<file path="config.mk">
export PLATFORM = asap7
export DESIGN_NAME = loa_sub_32bits_pipe_flat
export DESIGN_NICKNAME = d
export VERILOG_FILES = /design/src/rtl/loa_sub_32bits_pipe_if.sv /design/src/rtl/loa_sub_32bits_pipe.sv /design/src/flat_wrapper.sv
export SDC_FILE = /design/constraint.sdc
export NUM_CORES = 1
export LEC_CHECK = 0
export BUFFER_PORTS_ARGS = -buffer_cell BUFx2_ASAP7_75t_R
export CAP_MARGIN = 20
export CORE_MARGIN = 1.2
export CORE_UTILIZATION = 46
export CORNER = TC
export DETAILED_ROUTE_END_ITERATION = 10
export HOLD_SLACK_MARGIN = 5.0
export PLACE_DENSITY_LB_ADDON = 0.08
export SYNTH_ARGS = -nofsm -noshare
export SYNTH_HDL_FRONTEND = slang
export SYNTH_SLANG_ARGS = --single-unit
</file>
<file path="constraint.sdc">
# times in ps, capacitances in fF
create_clock -name clk -period 510 [get_ports clk]
set_clock_uncertainty 5 [all_clocks]
set_input_delay 51 -clock clk [delete_from_list [all_inputs] [get_ports clk]]
set_output_delay 51 -clock clk [all_outputs]
set_load 10 [all_outputs]
</file>
<file path="src/rtl/loa_sub_32bits_pipe_if.sv">
// Handshake and data bundle for the pipelined approximate subtractor:
// an upstream valid/ready operand channel and a downstream valid/ready result channel.
interface loa_sub_32bits_pipe_if;
  localparam int unsigned DATA_W = 32;

  logic              in_valid;
  logic              in_ready;
  logic [DATA_W-1:0] in_a;
  logic [DATA_W-1:0] in_b;
  logic              in_exact;
  logic              out_valid;
  logic              out_ready;
  logic [DATA_W-1:0] out_diff;
  logic              out_borrow;

  modport master (
    output in_valid, in_a, in_b, in_exact, out_ready,
    input  in_ready, out_valid, out_diff, out_borrow
  );

  modport slave (
    input  in_valid, in_a, in_b, in_exact, out_ready,
    output in_ready, out_valid, out_diff, out_borrow
  );
endinterface

</file>
<file path="src/rtl/loa_sub_32bits_pipe.sv">
// Two-stage 32-bit subtractor: OR-approximated (or exact) lower part in stage 1,
// exact upper add with borrow in stage 2, valid/ready flow control on both sides.
module loa_sub_32bits_pipe #(
  parameter int unsigned APPROX_BITS = 8
) (
  input  logic                 clk,
  input  logic                 rst,
  loa_sub_32bits_pipe_if.slave bus
);
  localparam int unsigned W   = 32;
  localparam int unsigned LW  = APPROX_BITS;
  localparam int unsigned UW  = W - LW;
  localparam int unsigned LW1 = LW + 1;
  localparam int unsigned UW1 = UW + 1;

  logic          s1_valid_q, s1_valid_d;
  logic [LW-1:0] s1_low_q, s1_low_d;
  logic          s1_cl_q, s1_cl_d;
  logic [UW-1:0] s1_a_hi_q, s1_a_hi_d;
  logic [UW-1:0] s1_nb_hi_q, s1_nb_hi_d;
  logic          s2_valid_q, s2_valid_d;
  logic [W-1:0]  s2_diff_q, s2_diff_d;
  logic          s2_borrow_q, s2_borrow_d;

  logic          s1_advance_c;
  logic          accept_c;
  logic [W-1:0]  nb_c;
  logic [LW:0]   low_exact_c;
  logic [UW:0]   upper_c;

  // Stage 1 may move on whenever stage 2 is free or draining this cycle.
  always_comb begin
    s1_advance_c = s1_valid_q & (~s2_valid_q | bus.out_ready);
    accept_c     = bus.in_valid & (~s1_valid_q | s1_advance_c);
    nb_c         = ~bus.in_b;
    low_exact_c  = LW1'(bus.in_a[LW-1:0]) + LW1'(nb_c[LW-1:0]) + LW1'(1);
    upper_c      = UW1'(s1_a_hi_q) + UW1'(s1_nb_hi_q) + UW1'(s1_cl_q);

    s1_valid_d  = s1_valid_q;
    s1_low_d    = s1_low_q;
    s1_cl_d     = s1_cl_q;
    s1_a_hi_d   = s1_a_hi_q;
    s1_nb_hi_d  = s1_nb_hi_q;
    s2_valid_d  = s2_valid_q;
    s2_diff_d   = s2_diff_q;
    s2_borrow_d = s2_borrow_q;

    if (accept_c) begin
      s1_valid_d = 1'b1;
      s1_a_hi_d  = bus.in_a[W-1:LW];
      s1_nb_hi_d = nb_c[W-1:LW];
      if (bus.in_exact) begin
        s1_low_d = low_exact_c[LW-1:0];
        s1_cl_d  = low_exact_c[LW];
      end else begin
        // The two's-complement +1 is dropped; the top approximate bit feeds the carry.
        s1_low_d = bus.in_a[LW-1:0] | nb_c[LW-1:0];
        s1_cl_d  = bus.in_a[LW-1] | nb_c[LW-1];
      end
    end else if (s1_advance_c) begin
      s1_valid_d = 1'b0;
    end

    if (s1_advance_c) begin
      s2_valid_d  = 1'b1;
      s2_diff_d   = {upper_c[UW-1:0], s1_low_q};
      s2_borrow_d = ~upper_c[UW];
    end else if (bus.out_ready) begin
      s2_valid_d = 1'b0;
    end
  end

  always_ff @(posedge clk) begin
    if (rst) begin
      s1_valid_q  <= 1'b0;
      s1_low_q    <= '0;
      s1_cl_q     <= 1'b0;
      s1_a_hi_q   <= '0;
      s1_nb_hi_q  <= '0;
      s2_valid_q  <= 1'b0;
      s2_diff_q   <= '0;
      s2_borrow_q <= 1'b0;
    end else begin
      s1_valid_q  <= s1_valid_d;
      s1_low_q    <= s1_low_d;
      s1_cl_q     <= s1_cl_d;
      s1_a_hi_q   <= s1_a_hi_d;
      s1_nb_hi_q  <= s1_nb_hi_d;
      s2_valid_q  <= s2_valid_d;
      s2_diff_q   <= s2_diff_d;
      s2_borrow_q <= s2_borrow_d;
    end
  end

  assign bus.in_ready   = ~s1_valid_q | s1_advance_c;
  assign bus.out_valid  = s2_valid_q;
  assign bus.out_diff   = s2_diff_q;
  assign bus.out_borrow = s2_borrow_q;
endmodule

</file>
<file path="src/flat_wrapper.sv">
// flat-port wrapper written by rule: the top's interface ports become plain ports
module loa_sub_32bits_pipe_flat 
#(
  parameter int unsigned APPROX_BITS = 8
)
  (clk, rst, bus_in_valid, bus_in_a, bus_in_b, bus_in_exact, bus_out_ready, bus_in_ready, bus_out_valid, bus_out_diff, bus_out_borrow);
  loa_sub_32bits_pipe_if bus_i ();
  input  logic clk;
  input  logic rst;
  input wire logic [$bits(bus_i.in_valid)-1:0] bus_in_valid;
  input wire logic [$bits(bus_i.in_a)-1:0] bus_in_a;
  input wire logic [$bits(bus_i.in_b)-1:0] bus_in_b;
  input wire logic [$bits(bus_i.in_exact)-1:0] bus_in_exact;
  input wire logic [$bits(bus_i.out_ready)-1:0] bus_out_ready;
  output wire logic [$bits(bus_i.in_ready)-1:0] bus_in_ready;
  output wire logic [$bits(bus_i.out_valid)-1:0] bus_out_valid;
  output wire logic [$bits(bus_i.out_diff)-1:0] bus_out_diff;
  output wire logic [$bits(bus_i.out_borrow)-1:0] bus_out_borrow;
  assign bus_i.in_valid = bus_in_valid;
  assign bus_i.in_a = bus_in_a;
  assign bus_i.in_b = bus_in_b;
  assign bus_i.in_exact = bus_in_exact;
  assign bus_i.out_ready = bus_out_ready;
  assign bus_in_ready = bus_i.in_ready;
  assign bus_out_valid = bus_i.out_valid;
  assign bus_out_diff = bus_i.out_diff;
  assign bus_out_borrow = bus_i.out_borrow;
  loa_sub_32bits_pipe #(.APPROX_BITS(APPROX_BITS)) u_core (.clk(clk), .rst(rst), .bus(bus_i));
endmodule
</file>
<file path="asap7_excerpts/config.mk">
# Excerpt of asap7/config.mk
# A value set with ?= is a default, which the design's own settings replace.
export DONT_USE_CELLS          = *x1p*_ASAP7* *xp*_ASAP7*
export DONT_USE_CELLS          += SDF* ICG*
export MIN_ROUTING_LAYER       ?= M2
export MIN_CLK_ROUTING_LAYER   ?= M4
export MAX_ROUTING_LAYER       ?= M7
</file>
<file path="asap7_excerpts/tech.lef">
# Excerpt of asap7/lef/asap7_tech_1x_201209.lef
LAYER M2
  TYPE ROUTING ;
  DIRECTION HORIZONTAL ;
  WIDTH 0.018 ;
  PITCH 0.045 0.036 ;
END M2
LAYER M3
  TYPE ROUTING ;
  DIRECTION VERTICAL ;
  PITCH 0.036 ;
  WIDTH 0.018 ;
END M3
LAYER M4
  TYPE ROUTING ;
  DIRECTION HORIZONTAL ;
  PITCH 0.048 ;
  WIDTH 0.024 ;
END M4
LAYER M5
  TYPE ROUTING ;
  DIRECTION VERTICAL ;
  PITCH 0.048 ;
  WIDTH 0.024 ;
END M5
LAYER M6
  TYPE ROUTING ;
  DIRECTION HORIZONTAL ;
  PITCH 0.064 ;
  WIDTH 0.032 ;
END M6
LAYER M7
  TYPE ROUTING ;
  DIRECTION VERTICAL ;
  PITCH 0.064 ;
  WIDTH 0.032 ;
  TYPE ROUTING ;
  DIRECTION VERTICAL ;
END M7
# Excerpt of asap7/lef/asap7sc7p5t_28_R_1x_220121a.lef
SITE asap7sc7p5t
  CLASS CORE ;
  SIZE 0.054 BY 0.270 ;
END asap7sc7p5t
</file>
<file path="asap7_excerpts/setRC.tcl">
# Excerpt of asap7/setRC.tcl
# kohm/um and fF/um, for estimates until the routed wires are extracted.
set_layer_rc -layer M2 -resistance 4.62311E-02 -capacitance 1.84542E-01
set_layer_rc -layer M3 -resistance 3.63251E-02 -capacitance 1.53955E-01
set_layer_rc -layer M4 -resistance 2.03083E-02 -capacitance 1.89434E-01
set_layer_rc -layer M5 -resistance 1.93005E-02 -capacitance 1.71593E-01
set_layer_rc -layer M6 -resistance 1.18619E-02 -capacitance 1.76146E-01
set_layer_rc -layer M7 -resistance 1.25311E-02 -capacitance 1.47030E-01
set_wire_rc -signal -resistance 3.23151E-02 -capacitance 1.73323E-01
set_wire_rc -clock -resistance 5.13971E-02 -capacitance 1.44549E-01
</file>
<file path="asap7_excerpts/cells.lib">
/* Excerpt of the cell library that the flow read, with its values unchanged. Cells: for some kinds
   of gate, the type with the most instances after synthesis of the first run. It also covers part
   of the worst setup path after synthesis of the first run. Delay tables are given for some arcs of
   that path. Where several tables fit an arc's edges, the slowest sets its delay; tables that set
   no delay on this path are left out. Further tables are examples, with their first few index
   points only. Units and nominal conditions, the same in each file, are given once. Everything else
   is left out. */
/* asap7/lib/NLDM/asap7sc7p5t_INVBUF_RVT_TT_nldm_220122.lib.gz */
library (asap7sc7p5t_INVBUF_RVT_TT_nldm_211120) {
  delay_model : table_lookup;
  capacitive_load_unit (1,ff);
  leakage_power_unit : "1pW";
  time_unit : "1ps";
  voltage_unit : "1V";
  input_threshold_pct_fall : 50;
  input_threshold_pct_rise : 50;
  nom_temperature : 25;
  nom_voltage : 0.7;
  output_threshold_pct_fall : 50;
  output_threshold_pct_rise : 50;
  slew_lower_threshold_pct_fall : 10;
  slew_lower_threshold_pct_rise : 10;
  slew_upper_threshold_pct_fall : 90;
  slew_upper_threshold_pct_rise : 90;
  operating_conditions (PVT_0P7V_25C) {
    process : 1;
    temperature : 25;
    voltage : 0.7;
  }
  cell (INVx1_ASAP7_75t_R) {
    area : 0.04374;
    leakage_power () {
      value : 51.1588;
    }
    pin (Y) {
      direction : output;
      function : "!A";
      max_capacitance : 46.08;
    }
    pin (A) {
      direction : input;
      capacitance : 0.619928;
    }
  }
}
/* asap7/lib/NLDM/asap7sc7p5t_OA_RVT_TT_nldm_211120.lib.gz */
library (asap7sc7p5t_OA_RVT_TT_nldm_211120) {
  power_lut_template (power_template_7x7_x1) {
    variable_1 : input_transition_time;
    variable_2 : total_output_net_capacitance;
  }
  cell (OA211x2_ASAP7_75t_R) {
    area : 0.11664;
    leakage_power () {
      value : 158.446;
    }
    pin (Y) {
      direction : output;
      function : "(A1 * B * C) + (A2 * B * C)";
      max_capacitance : 92.16;
      internal_power () {
        related_pin : "C";
        when : "(!A1 * A2 * B)";
        rise_power (power_template_7x7_x1) {
          index_1 ("5, 10, 20");
          index_2 ("1.44, 2.88");
          values ( \
            "0.182451, 0.188444", \
            "0.18054, 0.186668", \
            "0.179179, 0.184837" \
          );
        }
      }
    }
    pin (A1) {
      direction : input;
      capacitance : 0.488092;
    }
    pin (A2) {
      direction : input;
      capacitance : 0.516908;
    }
    pin (B) {
      direction : input;
      capacitance : 0.393812;
    }
    pin (C) {
      direction : input;
      capacitance : 0.404454;
    }
  }
}
/* asap7/lib/NLDM/asap7sc7p5t_SEQ_RVT_TT_nldm_220123.lib */
library (asap7sc7p5t_SEQ_RVT_TT_nldm_220123) {
  power_lut_template (passive_power_template_7x1) {
    variable_1 : input_transition_time;
  }
  cell (DFFHQNx1_ASAP7_75t_R) {
    area : 0.2916;
    leakage_power () {
      value : 229.737;
    }
    pin (QN) {
      direction : output;
      function : "IQN";
      max_capacitance : 46.08;
    }
    pin (CLK) {
      direction : input;
      capacitance : 0.474736;
      internal_power () {
        when : "(!D * !QN)";
        fall_power (passive_power_template_7x1) {
          index_1 ("5, 10");
          values ( \
            "0.573837, 0.570405" \
          );
        }
      }
    }
    pin (D) {
      direction : input;
      capacitance : 0.558822;
    }
    ff (IQN,IQNN) {
      clocked_on : "CLK";
      next_state : "!D";
    }
  }
}
/* asap7/lib/NLDM/asap7sc7p5t_SIMPLE_RVT_TT_nldm_211120.lib.gz */
library (asap7sc7p5t_SIMPLE_RVT_TT_nldm_211120) {
  lu_table_template (delay_template_7x7_x1) {
    variable_1 : input_net_transition;
    variable_2 : total_output_net_capacitance;
  }
  cell (MAJx2_ASAP7_75t_R) {
    area : 0.13122;
    pin (Y) {
      direction : output;
      function : "(A * B) + (A * C) + (B * C)";
      max_capacitance : 92.16;
      timing () {
        related_pin : "C";
        timing_sense : positive_unate;
        timing_type : combinational;
        when : "(!A * B)";
        cell_fall (delay_template_7x7_x1) {
          index_1 ("5, 10, 20, 40, 80, 160, 320");
          index_2 ("1.44, 2.88, 5.76, 11.52, 23.04, 46.08, 92.16");
          values ( \
            "27.1026, 30.654, 36.5086, 46.7065, 65.8418, 103.434, 178.365", \
            "28.7274, 32.2831, 38.1369, 48.3379, 67.4714, 105.066, 179.999", \
            "31.6061, 35.1627, 41.0159, 51.2183, 70.3566, 107.958, 182.889", \
            "36.8218, 40.3671, 46.2383, 56.4334, 75.5673, 113.171, 188.101", \
            "44.6411, 48.3506, 54.463, 64.8294, 84.0649, 121.66, 196.604", \
            "55.4399, 59.5234, 65.8787, 76.5576, 95.9765, 133.694, 208.677", \
            "70.453, 75.0153, 81.9651, 93.1067, 112.764, 150.518, 225.639" \
          );
        }
      }
    }
    pin (A) {
      direction : input;
      capacitance : 0.597618;
    }
    pin (B) {
      direction : input;
      capacitance : 1.12771;
    }
    pin (C) {
      direction : input;
      capacitance : 0.95901;
    }
  }
  cell (NAND2x1_ASAP7_75t_R) {
    area : 0.08748;
    leakage_power () {
      value : 91.2355;
    }
    pin (Y) {
      direction : output;
      function : "(!A) + (!B)";
      max_capacitance : 46.08;
      timing () {
        related_pin : "B";
        timing_sense : negative_unate;
        timing_type : combinational;
        cell_fall (delay_template_7x7_x1) {
          index_1 ("5, 10, 20, 40, 80, 160, 320");
          index_2 ("0.72, 1.44, 2.88, 5.76, 11.52, 23.04, 46.08");
          values ( \
            "6.5223, 8.65977, 12.8212, 21.0656, 37.5115, 70.413, 136.198", \
            "8.14373, 10.2745, 14.4145, 22.6994, 39.1016, 72.107, 137.834", \
            "10.2158, 13.1088, 17.7457, 25.9856, 42.3784, 75.3163, 141.036", \
            "12.9037, 16.8992, 23.1671, 32.7547, 49.335, 82.1571, 147.899", \
            "15.9811, 21.3879, 30.0204, 43.0511, 62.8081, 95.4389, 161.352", \
            "19.2702, 26.6206, 38.4652, 56.308, 82.4591, 122.475, 188.335", \
            "21.6028, 31.7518, 47.6553, 72.2157, 108.6, 161.703, 241.635" \
          );
        }
      }
    }
    pin (A) {
      direction : input;
      capacitance : 0.990183;
    }
    pin (B) {
      direction : input;
      capacitance : 0.990331;
    }
  }
}
</file>
# Yosys cells after proc, flatten, opt, wreduce, memory -nomap -nowiden
# Cells that the tools add are included.
# op_classes
add_sub_neg,4
mux,6
bitwise,10
reduce_logical,2
# ops
cell,count
32-bit inverter,1
24-bit by 24-bit adder with 25-bit output,1
25-bit by 1-bit adder with 25-bit output,1
8-bit by 8-bit adder with 9-bit output,1
"9-bit by 1-bit adder with 9-bit output, second input constant",1
8-bit two-way mux,1
8-bit bitwise OR,1
1-bit two-way mux,5
2-bit nonzero test,2
1-bit inverter,3
1-bit bitwise OR,3
1-bit bitwise AND,2
# totals
regBits,92
in_bits,69
out_inout_bits,35

# Longest topological paths before layout
# Gate-level depths: netlist of the first run.
# depth
depth_word,6
ltp_mapped,13
mapped_depth_nobuf,13

# Worst setup path before layout of the first run
# No wires, ideal clock.
# synth_path
kind,in2reg
from,in bus_in_a[0]
to,reg u_core.s1_cl_q
setup_time_ps,20.7
arrival_ps,349.9
setup_slack_ps,134.4
stages,13
n_path_buf,0
cell_sequence,INVx1 -> AND2x2 -> FAx1 -> INVx1 -> FAx1 -> INVx1 -> FAx1 -> MAJx2 -> MAJx2 -> NAND2x1 -> MAJx2 -> OA211x2 -> OAI21x1
# synth_between
elab_chain_len,3
# synth_rtl
item,line,rtl
start: declaration,flat_wrapper.sv:11,input wire logic [$bits(bus_i.in_a)-1:0] bus_in_a;
8-bit by 8-bit adder with 9-bit output,loa_sub_32bits_pipe.sv:36,low_exact_c = LW1'(bus.in_a[LW-1:0]) + LW1'(nb_c[LW-1:0]) + LW1'(1);
9-bit by 1-bit adder with 9-bit output,loa_sub_32bits_pipe.sv:36,
1-bit two-way mux,loa_sub_32bits_pipe.sv:52,if (bus.in_exact) begin
end signal: assignment,loa_sub_32bits_pipe.sv:86,s1_cl_q <= s1_cl_d;
end: declaration,loa_sub_32bits_pipe.sv:18,"logic s1_cl_q, s1_cl_d;"
# Every way passes these cells.
# A chain may end at the register's enable or synchronous reset.

# Worst setup path in the final report of the first run
# layout_path
from,reg u_core.s1_a_hi_q[0]
to,"reg u_core.s2_diff_q[30], in the netlist u_core.bus.out_diff[30]"
# layout_between
elab_chain_len,2
# layout_rtl
item,line,rtl
start: declaration,loa_sub_32bits_pipe.sv:19,"logic [UW-1:0] s1_a_hi_q, s1_a_hi_d;"
start signal: assignment,loa_sub_32bits_pipe.sv:87,s1_a_hi_q <= s1_a_hi_d;
24-bit by 24-bit adder with 25-bit output,loa_sub_32bits_pipe.sv:37,upper_c = UW1'(s1_a_hi_q) + UW1'(s1_nb_hi_q) + UW1'(s1_cl_q);
25-bit by 1-bit adder with 25-bit output,loa_sub_32bits_pipe.sv:37,
end signal: assignment,loa_sub_32bits_pipe.sv:90,s2_diff_q <= s2_diff_d;
end: declaration,loa_sub_32bits_pipe.sv:22,"logic [W-1:0] s2_diff_q, s2_diff_d;"
# Every way passes these cells.

# The excerpt's cells in the synthesized netlist of the first run
# synth_cell_usage
cell,count,total_area_um2
NAND2x1,99,8.661
DFFHQNx1,92,26.827
INVx1,86,3.762
OA211x2,79,9.215
MAJx2,18,2.362
other types (31),285,32.440
all cells,659,83.266

# Cell delays on the worst setup path before layout of the first run
# No wires, ideal clock.
# synth_path_start
kind,in2reg
port_arrival_ps,51.0
# synth_path_arcs
cell,arc,edges,input_transition_ps,fanout,load_fF,arc_delay_ps,t_out_ps
INVx1,A to Y,rise to fall,0.0,1,0.47,3.5,54.5
AND2x2,A to Y,fall to fall,4.2,2,2.01,20.9,75.4
FAx1,CI to CON,fall to rise,11.9,1,0.62,19.8,95.2
INVx1,A to Y,rise to fall,33.6,1,1.49,16.6,111.9
FAx1,CI to CON,fall to rise,18.2,2,1.22,26.6,138.5
INVx1,A to Y,rise to fall,42.5,1,1.49,18.4,156.9
FAx1,CI to CON,fall to rise,20.2,4,3.47,45.2,202.1
MAJx2,C to Y,rise to rise,78.9,1,0.96,36.0,238.1
MAJx2,C to Y,rise to rise,11.7,1,0.99,23.6,261.7
NAND2x1,B to Y,rise to fall,10.9,2,1.88,11.8,273.5
MAJx2,C to Y,fall to fall,17.8,1,0.39,28.4,301.9
OA211x2,B to Y,fall to fall,8.7,1,1.10,35.4,337.3
OAI21x1,A1 to Y,fall to rise,14.4,1,0.56,12.6,349.9
# synth_path_end
arrival_ps,349.9
required_ps,484.3
setup_slack_ps,134.4

==> summary.txt, run 1 <==
Die
  – I/O pins: roughly 100
  – Die X-Extent: 15.9 microns
  – # rows: 49
  – Die area: 251 sq um
  – Initial Util: 0.470
  – Placeable Area: 177 sq um
  – Die Ht: 15.9 microns

Setup path
  – Worst Path Max Fanout: 3
  – Critical Path, Cell by Cell: INVx1 > FAx1 > INVx1 > FAx1 > OAI21x1 > AO221x1 > AND4x1 > OR3x1 > AND5x1 > OA21x2 > OA31x2
  – Reg2reg path depth: 11
  – Reg2reg start: u_core.s1_a_hi_q[0]
  – CP max stage delay: ~53 ps
  – Worst r2r dst: u_core.bus.out_diff[30]
  – Crit path DAT: around 440 ps
  – Cell family with most CP delay: compound AO/OA/AOI/OAI gates
  – WP data required: 559 ps
  – Bufs and invs on worst path: 2
  – Critical path class: flop to flop
  – Crit path max-delay cell type: DFFHQNx1
  – CP Capture Type: flop
  – Critical path startpoint category: flop
  – Worst R2R Setup Slack: between 100 and 150 ps

Route
  – Vias/cell: ~6.9
  – Via count: 5932
  – Antenna Nets Post-Route: 0
  – Wirelength per Cell: 1.94 microns
  – # DRC: 0
  – Final wirelength: around 1.7 mm
  – DRT iter0 DRCs: around 150
  – Iteration count of the initial detailed-routing pass: 3

Clock tree
  – Latest clock arrival within the worst-skew pair: roughly 66 ps
  – Deepest clock path buffer count: 2
  – Clock transition at path regs: 29 ps
  – CTS tree: done
  – H-tree depth: 3
  – Num Clock Sinks: roughly 90
  – TritonCTS Buffers: 9
  – Root Driver: BUFx4

Layout
  – Antenna cell count: 0
  – Layout fillers: ~1000
  – Layout area overhead: 15.0%
  – Final core occ: 0.540
  – Multi-input combinational cell area: between 40 and 50 sq um
  – Non-Filler Instances: around 860
  – Register area: 26.8 sq um
  – Final #Nets: 833
  – Ratio of cells with drive above 1 in the final layout: 0.476

Synthesis
  – Mean Syn Cell Area: between 0.1 and 0.15 sq um
  – Async set or reset register ratio after synthesis: 0
  – Net Count, Synth: between 700 and 800
  – Synthesized area: between 80 and 90 sq um
  – Synthesis-stage register bit count: between 90 and 100
  – Synth cell types: 36
  – Ys Warns: 1
  – Synth Flop Type: DFFHQNx1
  – Cells after synthesis: 659
  – Register area share after synthesis: 0.322

STA
  – Period utilization: 0.767
  – Max Transition Viols Final: 0
  – Final setup fails: 0
  – Period minus WS final: a little under 400 ps
  – Relative slew slack: 0.477
  – Fmax: between 2000 and 3000 MHz
  – Setup TNS: 0 ps
  – RSZ-0062 raised after global routing: no
  – Least-Margin Pin Slew: approximately 170 ps
  – Fin. Hold Viols: 0

Hold path
  – Hold Path Origin: bus_in_b[15]
  – Worst hold path endpoint: u_core.s1_nb_hi_q[7]
  – Path type of the worst min-delay path: input pin to flop
  – Hold Path Depth: 3

Placed design
  – Detail Placement HPWL: between 1 and 1.5 mm
  – Gpl congestion: 0.529
  – IO Port Bufs: slightly above 100
  – Cells after DPL: 822

Global route
  – Largest net degree at the start of global routing: 55
  – GRT overflow: 0
  – First-pass GRT wire length: about 2.7 mm
  – Number of global-route vias before repair: 5621
  – Tot GR Track Use: 0.0832

Power
  – Worst VDD drop: 0.00228 V
  – Pwr Total: between 600 and 700 uW
  – Lkg Pwr: just over 0.08 uW
  – Pwr/cell area: 6530 mW/mm^2

Run
  – Max Cap Violations: 0

Status
  – Outcome: complete, no violations
==> placed cells by master, fill, tap and decap left out, types with 5 or more instances in the layout <==
cell type and instances:
AO21x1 19, OR2x2 19, XNOR2x2 21, OA21x2 30
XOR2x2 23, BUFx4 9, OAI21x1 10, OA211x2 79
MAJx2 18, AND3x1 6, BUFx2 127, INVx1 85
AND2x2 16, OR3x1 17, NAND2x1 99, NOR2x1 11
DFFHQNx1 92, OAI22x1 7, AOI21x1 14, AND4x1 12
FAx1 5
==> repair_timing <==
action / CTS / global route
setup buffers: 0 / 0
gates resized for setup: 0 / 0
hold buffers: 10 / 14
hold endpoints to repair: 10 / 14
setup endpoints to repair: 0 / 0
==> kinds of logic after synthesis <==
logic type               count (synthesis)  synth area share
AO/OA/AOI/OAI                          181             0.257
XOR/XNOR                                46            0.0890
adder cells (fa/ha/maj)                 23            0.0406
buffers and inverters                  128            0.0846
flip-flops                              92             0.322
AND/OR/NAND/NOR                        189             0.207
==> state kept, by name (all words and copies together) (netlist names) <==
register	flops
u_core.bus.out_diff	32
u_core.s1_valid_q	1
u_core.s1_a_hi_q	24
u_core.bus.out_valid	1
u_core.s1_nb_hi_q	24
u_core.s1_cl_q	1
u_core.s1_low_q	8
u_core.bus.out_borrow	1
==> through the flow <==
stage	cell area (sq um)	setup slack, ps	hold WS (ps)
floorplan	83.3	134	45.5
global placement	90.8	104	47.4
detailed placement	90.8	101	47.8
CTS	94.7	117	5.08
global route	95.7	102	5.11
finish	95.7	119	10.9
==> cell usage after synthesis (11+ instances only) <==
| cell | number | area, sq um |
|---|---|---|
| NAND2x1 | 99 | 8.66 |
| DFFHQNx1 | 92 | 26.8 |
| INVx1 | 86 | 3.76 |
| OA211x2 | 79 | 9.21 |
| BUFx2 | 35 | 2.55 |
| OA21x2 | 30 | 3.06 |
| XOR2x2 | 23 | 3.69 |
| XNOR2x2 | 21 | 3.37 |
| AO21x1 | 19 | 1.66 |
| OR2x2 | 19 | 1.66 |
| MAJx2 | 18 | 2.36 |
| OR3x1 | 17 | 1.49 |
| AND2x2 | 16 | 1.40 |
| AOI21x1 | 14 | 1.63 |
| AND4x1 | 12 | 1.22 |
| NOR2x1 | 11 | 0.962 |
==> worst reg2reg max path, stage delays in order, from the launching register on <==
cell and delay (ps):
DFFHQNx1 53, INVx1 19, FAx1 29, INVx1 20, FAx1 29, OAI21x1 21, AO221x1 43, AND4x1 33
OR3x1 27, AND5x1 49, OA21x2 26, OA31x2 25
==> final cells by class <==
type,count,area share
clock buffers,16,0.0334
inverters,86,0.0395
well taps,98,0.0299
flip-flops and latches,92,0.280
repair buffers,131,0.101
multi-input cells,439,0.516
==> report_power, final <==
| group | internal (uW) | switching (uW) | total [uW] |
|---|---|---|---|
| combinational | 78.2 | 90.6 | 169 |
| sequential | 231 | 18.5 | 250 |
| clock | 129 | 77.0 | 206 |
| total | 439 | 186 | 625 |
==> worst max-delay path by stage <==
stage	from	end	slack (ps)	cells past startpoint
finish	u_core.s1_a_hi_q[0]	u_core.bus.out_diff[30]	119	11
global route	u_core.s1_a_hi_q[0]	u_core.bus.out_diff[30]	102	11
CTS	u_core.s1_a_hi_q[0]	u_core.bus.out_diff[30]	117	11
detailed placement	bus_in_a[0]	u_core.s1_cl_q	101	14
global placement	bus_in_a[0]	u_core.s1_cl_q	104	14
floorplan	bus_in_a[0]	u_core.s1_cl_q	134	13
==> per-layer routing <==
metal / vias to the layer above / routed length [microns] / global-route usage
M2: 3201 / 694 / 0.191
M6: 0 / 0 / 0
M1: 2415 / - / -
M5: 0 / 82 / 0.0327
M4: 71 / 121 / 0.0227
M3: 245 / 778 / 0.160
M7: - / 0 / 0
No activity file was read; power rests on OpenSTA's default activity.
==> run 2: changes to the inputs <==
==> constraint.sdc (replaced) <==
# times in ps, capacitances in fF
create_clock -name clk -period 360 [get_ports clk]
set_clock_uncertainty 5 [all_clocks]
set_input_delay 36 -clock clk [delete_from_list [all_inputs] [get_ports clk]]
set_output_delay 36 -clock clk [all_outputs]
set_load 10 [all_outputs]
==> run 2 against run 1 <==
The run now ends with setup timing unresolved; via count grew 6.2%; flip-flop and latch count is the same; sequential power grew 40%; worst setup slack lost 140 ps; register-to-register slack lost 140 ps; sequential share of layout area shrank 1.5 points; power grew 28%; largest cell class unchanged; highest routed layer unchanged.
==> summary.txt, run 2 (synthesized netlist as in run 1, its figures left out) <==
STA
  – Period minus WS final: approximately 380 ps
  – Final setup margin: -17.4 ps
  – Final setup fails: 5
  – RSZ-0062 raised after global routing: yes
  – Period utilization: 1.05
  – Fmax: 2650 MHz
  – Fin. Hold Viols: 0
  – Hold_ws: between 9 and 10 ps
  – Least-Margin Pin Slew: roughly 130 ps
  – Relative slew slack: 0.597
  – Max Transition Viols Final: 0

Layout
  – Layout area overhead: 21.5%
  – Ratio of cells with drive above 1 in the final layout: 0.529
  – Max reg flops: 32
  – Final #Nets: about 910
  – Commonest non-fill, non-tap cells in the layout: BUFx2, NAND2x1, DFFHQNx1
  – Layout fillers: around 1000
  – Final core occ: 0.571
  – Antenna cell count: 0
  – Most common cell after layout, fill and taps aside: BUFx2

Status
  – Failing checks: setup timing
  – Outcome: finished with violations

Power
  – Lkg Pwr: between 0.08 and 0.09 uW
  – Pwr/cell area: 7930 mW/mm^2
  – Worst VDD drop: 0.00202 V

Setup path
  – WP data required: 409 ps
  – Crit path DAT: between 400 and 500 ps
  – Worst Path Max Fanout: 3
  – Critical path startpoint category: flop
  – Critical path class: flop to flop
  – CP Capture Type: flop

Placed design
  – IO Port Bufs: between 100 and 150
  – Gpl congestion: approximately 0.54
  – Detail Placement HPWL: 1.36 mm

Die
  – Die X-Extent: 15.9 microns
  – # rows: 49
  – Initial Util: 0.470
  – Die Ht: 15.9 microns
  – Die area: ~250 sq um
  – I/O pins: 104
  – Placeable Area: between 150 and 200 sq um

Global route
  – Number of global-route vias before repair: between 6000 and 7000
  – GRT overflow: 0
  – First-pass GRT wire length: ~2.8 mm
  – Largest net degree at the start of global routing: 44
  – Tot GR Track Use: 0.0869

Clock tree
  – Deepest clock path buffer count: 2
  – Num Clock Sinks: 92
  – CTS tree: done
  – Clock transition at path regs: 28 ps
  – Latest clock arrival within the worst-skew pair: ~66 ps
  – H-tree depth: 3
  – TritonCTS Buffers: 9
  – Root Driver: BUFx4

Route
  – Via count: 6302
  – DRT iter0 DRCs: approximately 140
  – Antenna Nets Post-Route: 0
  – Vias/cell: around 6.7
  – Wirelength per Cell: between 1.5 and 2 microns
  – # DRC: 0
  – Iteration count of the initial detailed-routing pass: 4
  – Final wirelength: 1.76 mm

Hold path
  – Path type of the worst min-delay path: input pin to flop

Run
  – Max Cap Violations: 0
-- run 2: changes by cell type in the layout (fill, tap and decap cells not counted), sizes merged --
cell / before / now
BUF: 147 / 224
INV: 86 / 88
-- run 2: cell type report --
type                       instances  area (sq um)  area share
clock buffer                      14          1.59      0.0157
clock inverter                     2         0.175     0.00173
inverter                          86          3.81      0.0376
multi-input combinational        439          49.4       0.488
sequential                        92          26.8       0.265
tap                               98          2.86      0.0282
timing repair buffer             210          16.5       0.163
-- run 2: critical path, cell delays in order, from the launching register on --
cell and delay [ps]:
DFFHQNx1 61, INVx2 14, FAx1 22, INVx1 21
FAx1 28, OAI21x1 21, AO221x1 37, AND4x1 32
OR3x1 27, AND5x1 46, OA21x2 26, OA31x2 24
-- run 2: metrics by stage --
step	area (sq um)	power, uW	cells	TNS, ps	worst slack [ps]
final	101	802	941	-46.0	-17.4
after global routing	101	827	941	-124	-29.1
after CTS	101	803	934	-49.4	-18.4
after detailed placement	94.4	615	859	-101	-25.7
after global placement	94.4	614	859	-62.1	-20.3
after floorplan	83.3	565	659	-13.7	-8.25
-- run 2: layer usage --
metal  GRT usage  wire, microns  share of wire  vias up
M1             -              -              -     2573
M3         0.177            855           0.49      256
M5        0.0300             78          0.044        0
M7             0              0              0        -
M2         0.195            717           0.41     3395
M4        0.0198            109          0.062       78
M6             0              0              0        0
-- run 2: repair_timing --
item                                    in CTS  in global routing
cloned                                       0                  0
pin swaps                                   10                  6
resized for setup                            1                  1
hold buffers                                55                  2
endpoints found under the hold margin       54                  2
setup buffers                                4                  7
endpoints found under the setup margin       7                 14
-- run 2: worst paths after layout --
| kind | startpoint | to | slack, ps | cells after the start |
|---|---|---|---|---|
| max | u_core.s1_cl_q | u_core.bus.out_diff[30] | -17 | 11 |
| min | bus_in_a[7] | u_core.s1_cl_q | 9 | 4 |
| max reg2reg | u_core.s1_cl_q | u_core.bus.out_diff[30] | -17 | 11 |
| min reg2reg | u_core.bus.out_diff[26] | u_core.bus.out_diff[26] | 50 | 1 |
-- run 2: power breakdown --
group          internal (uW)  switching (uW)  leakage, uW
combinational            128             138       0.0646
clock                   81.7             104      0.00217
sequential               328            22.8       0.0208
total                    538             264       0.0876
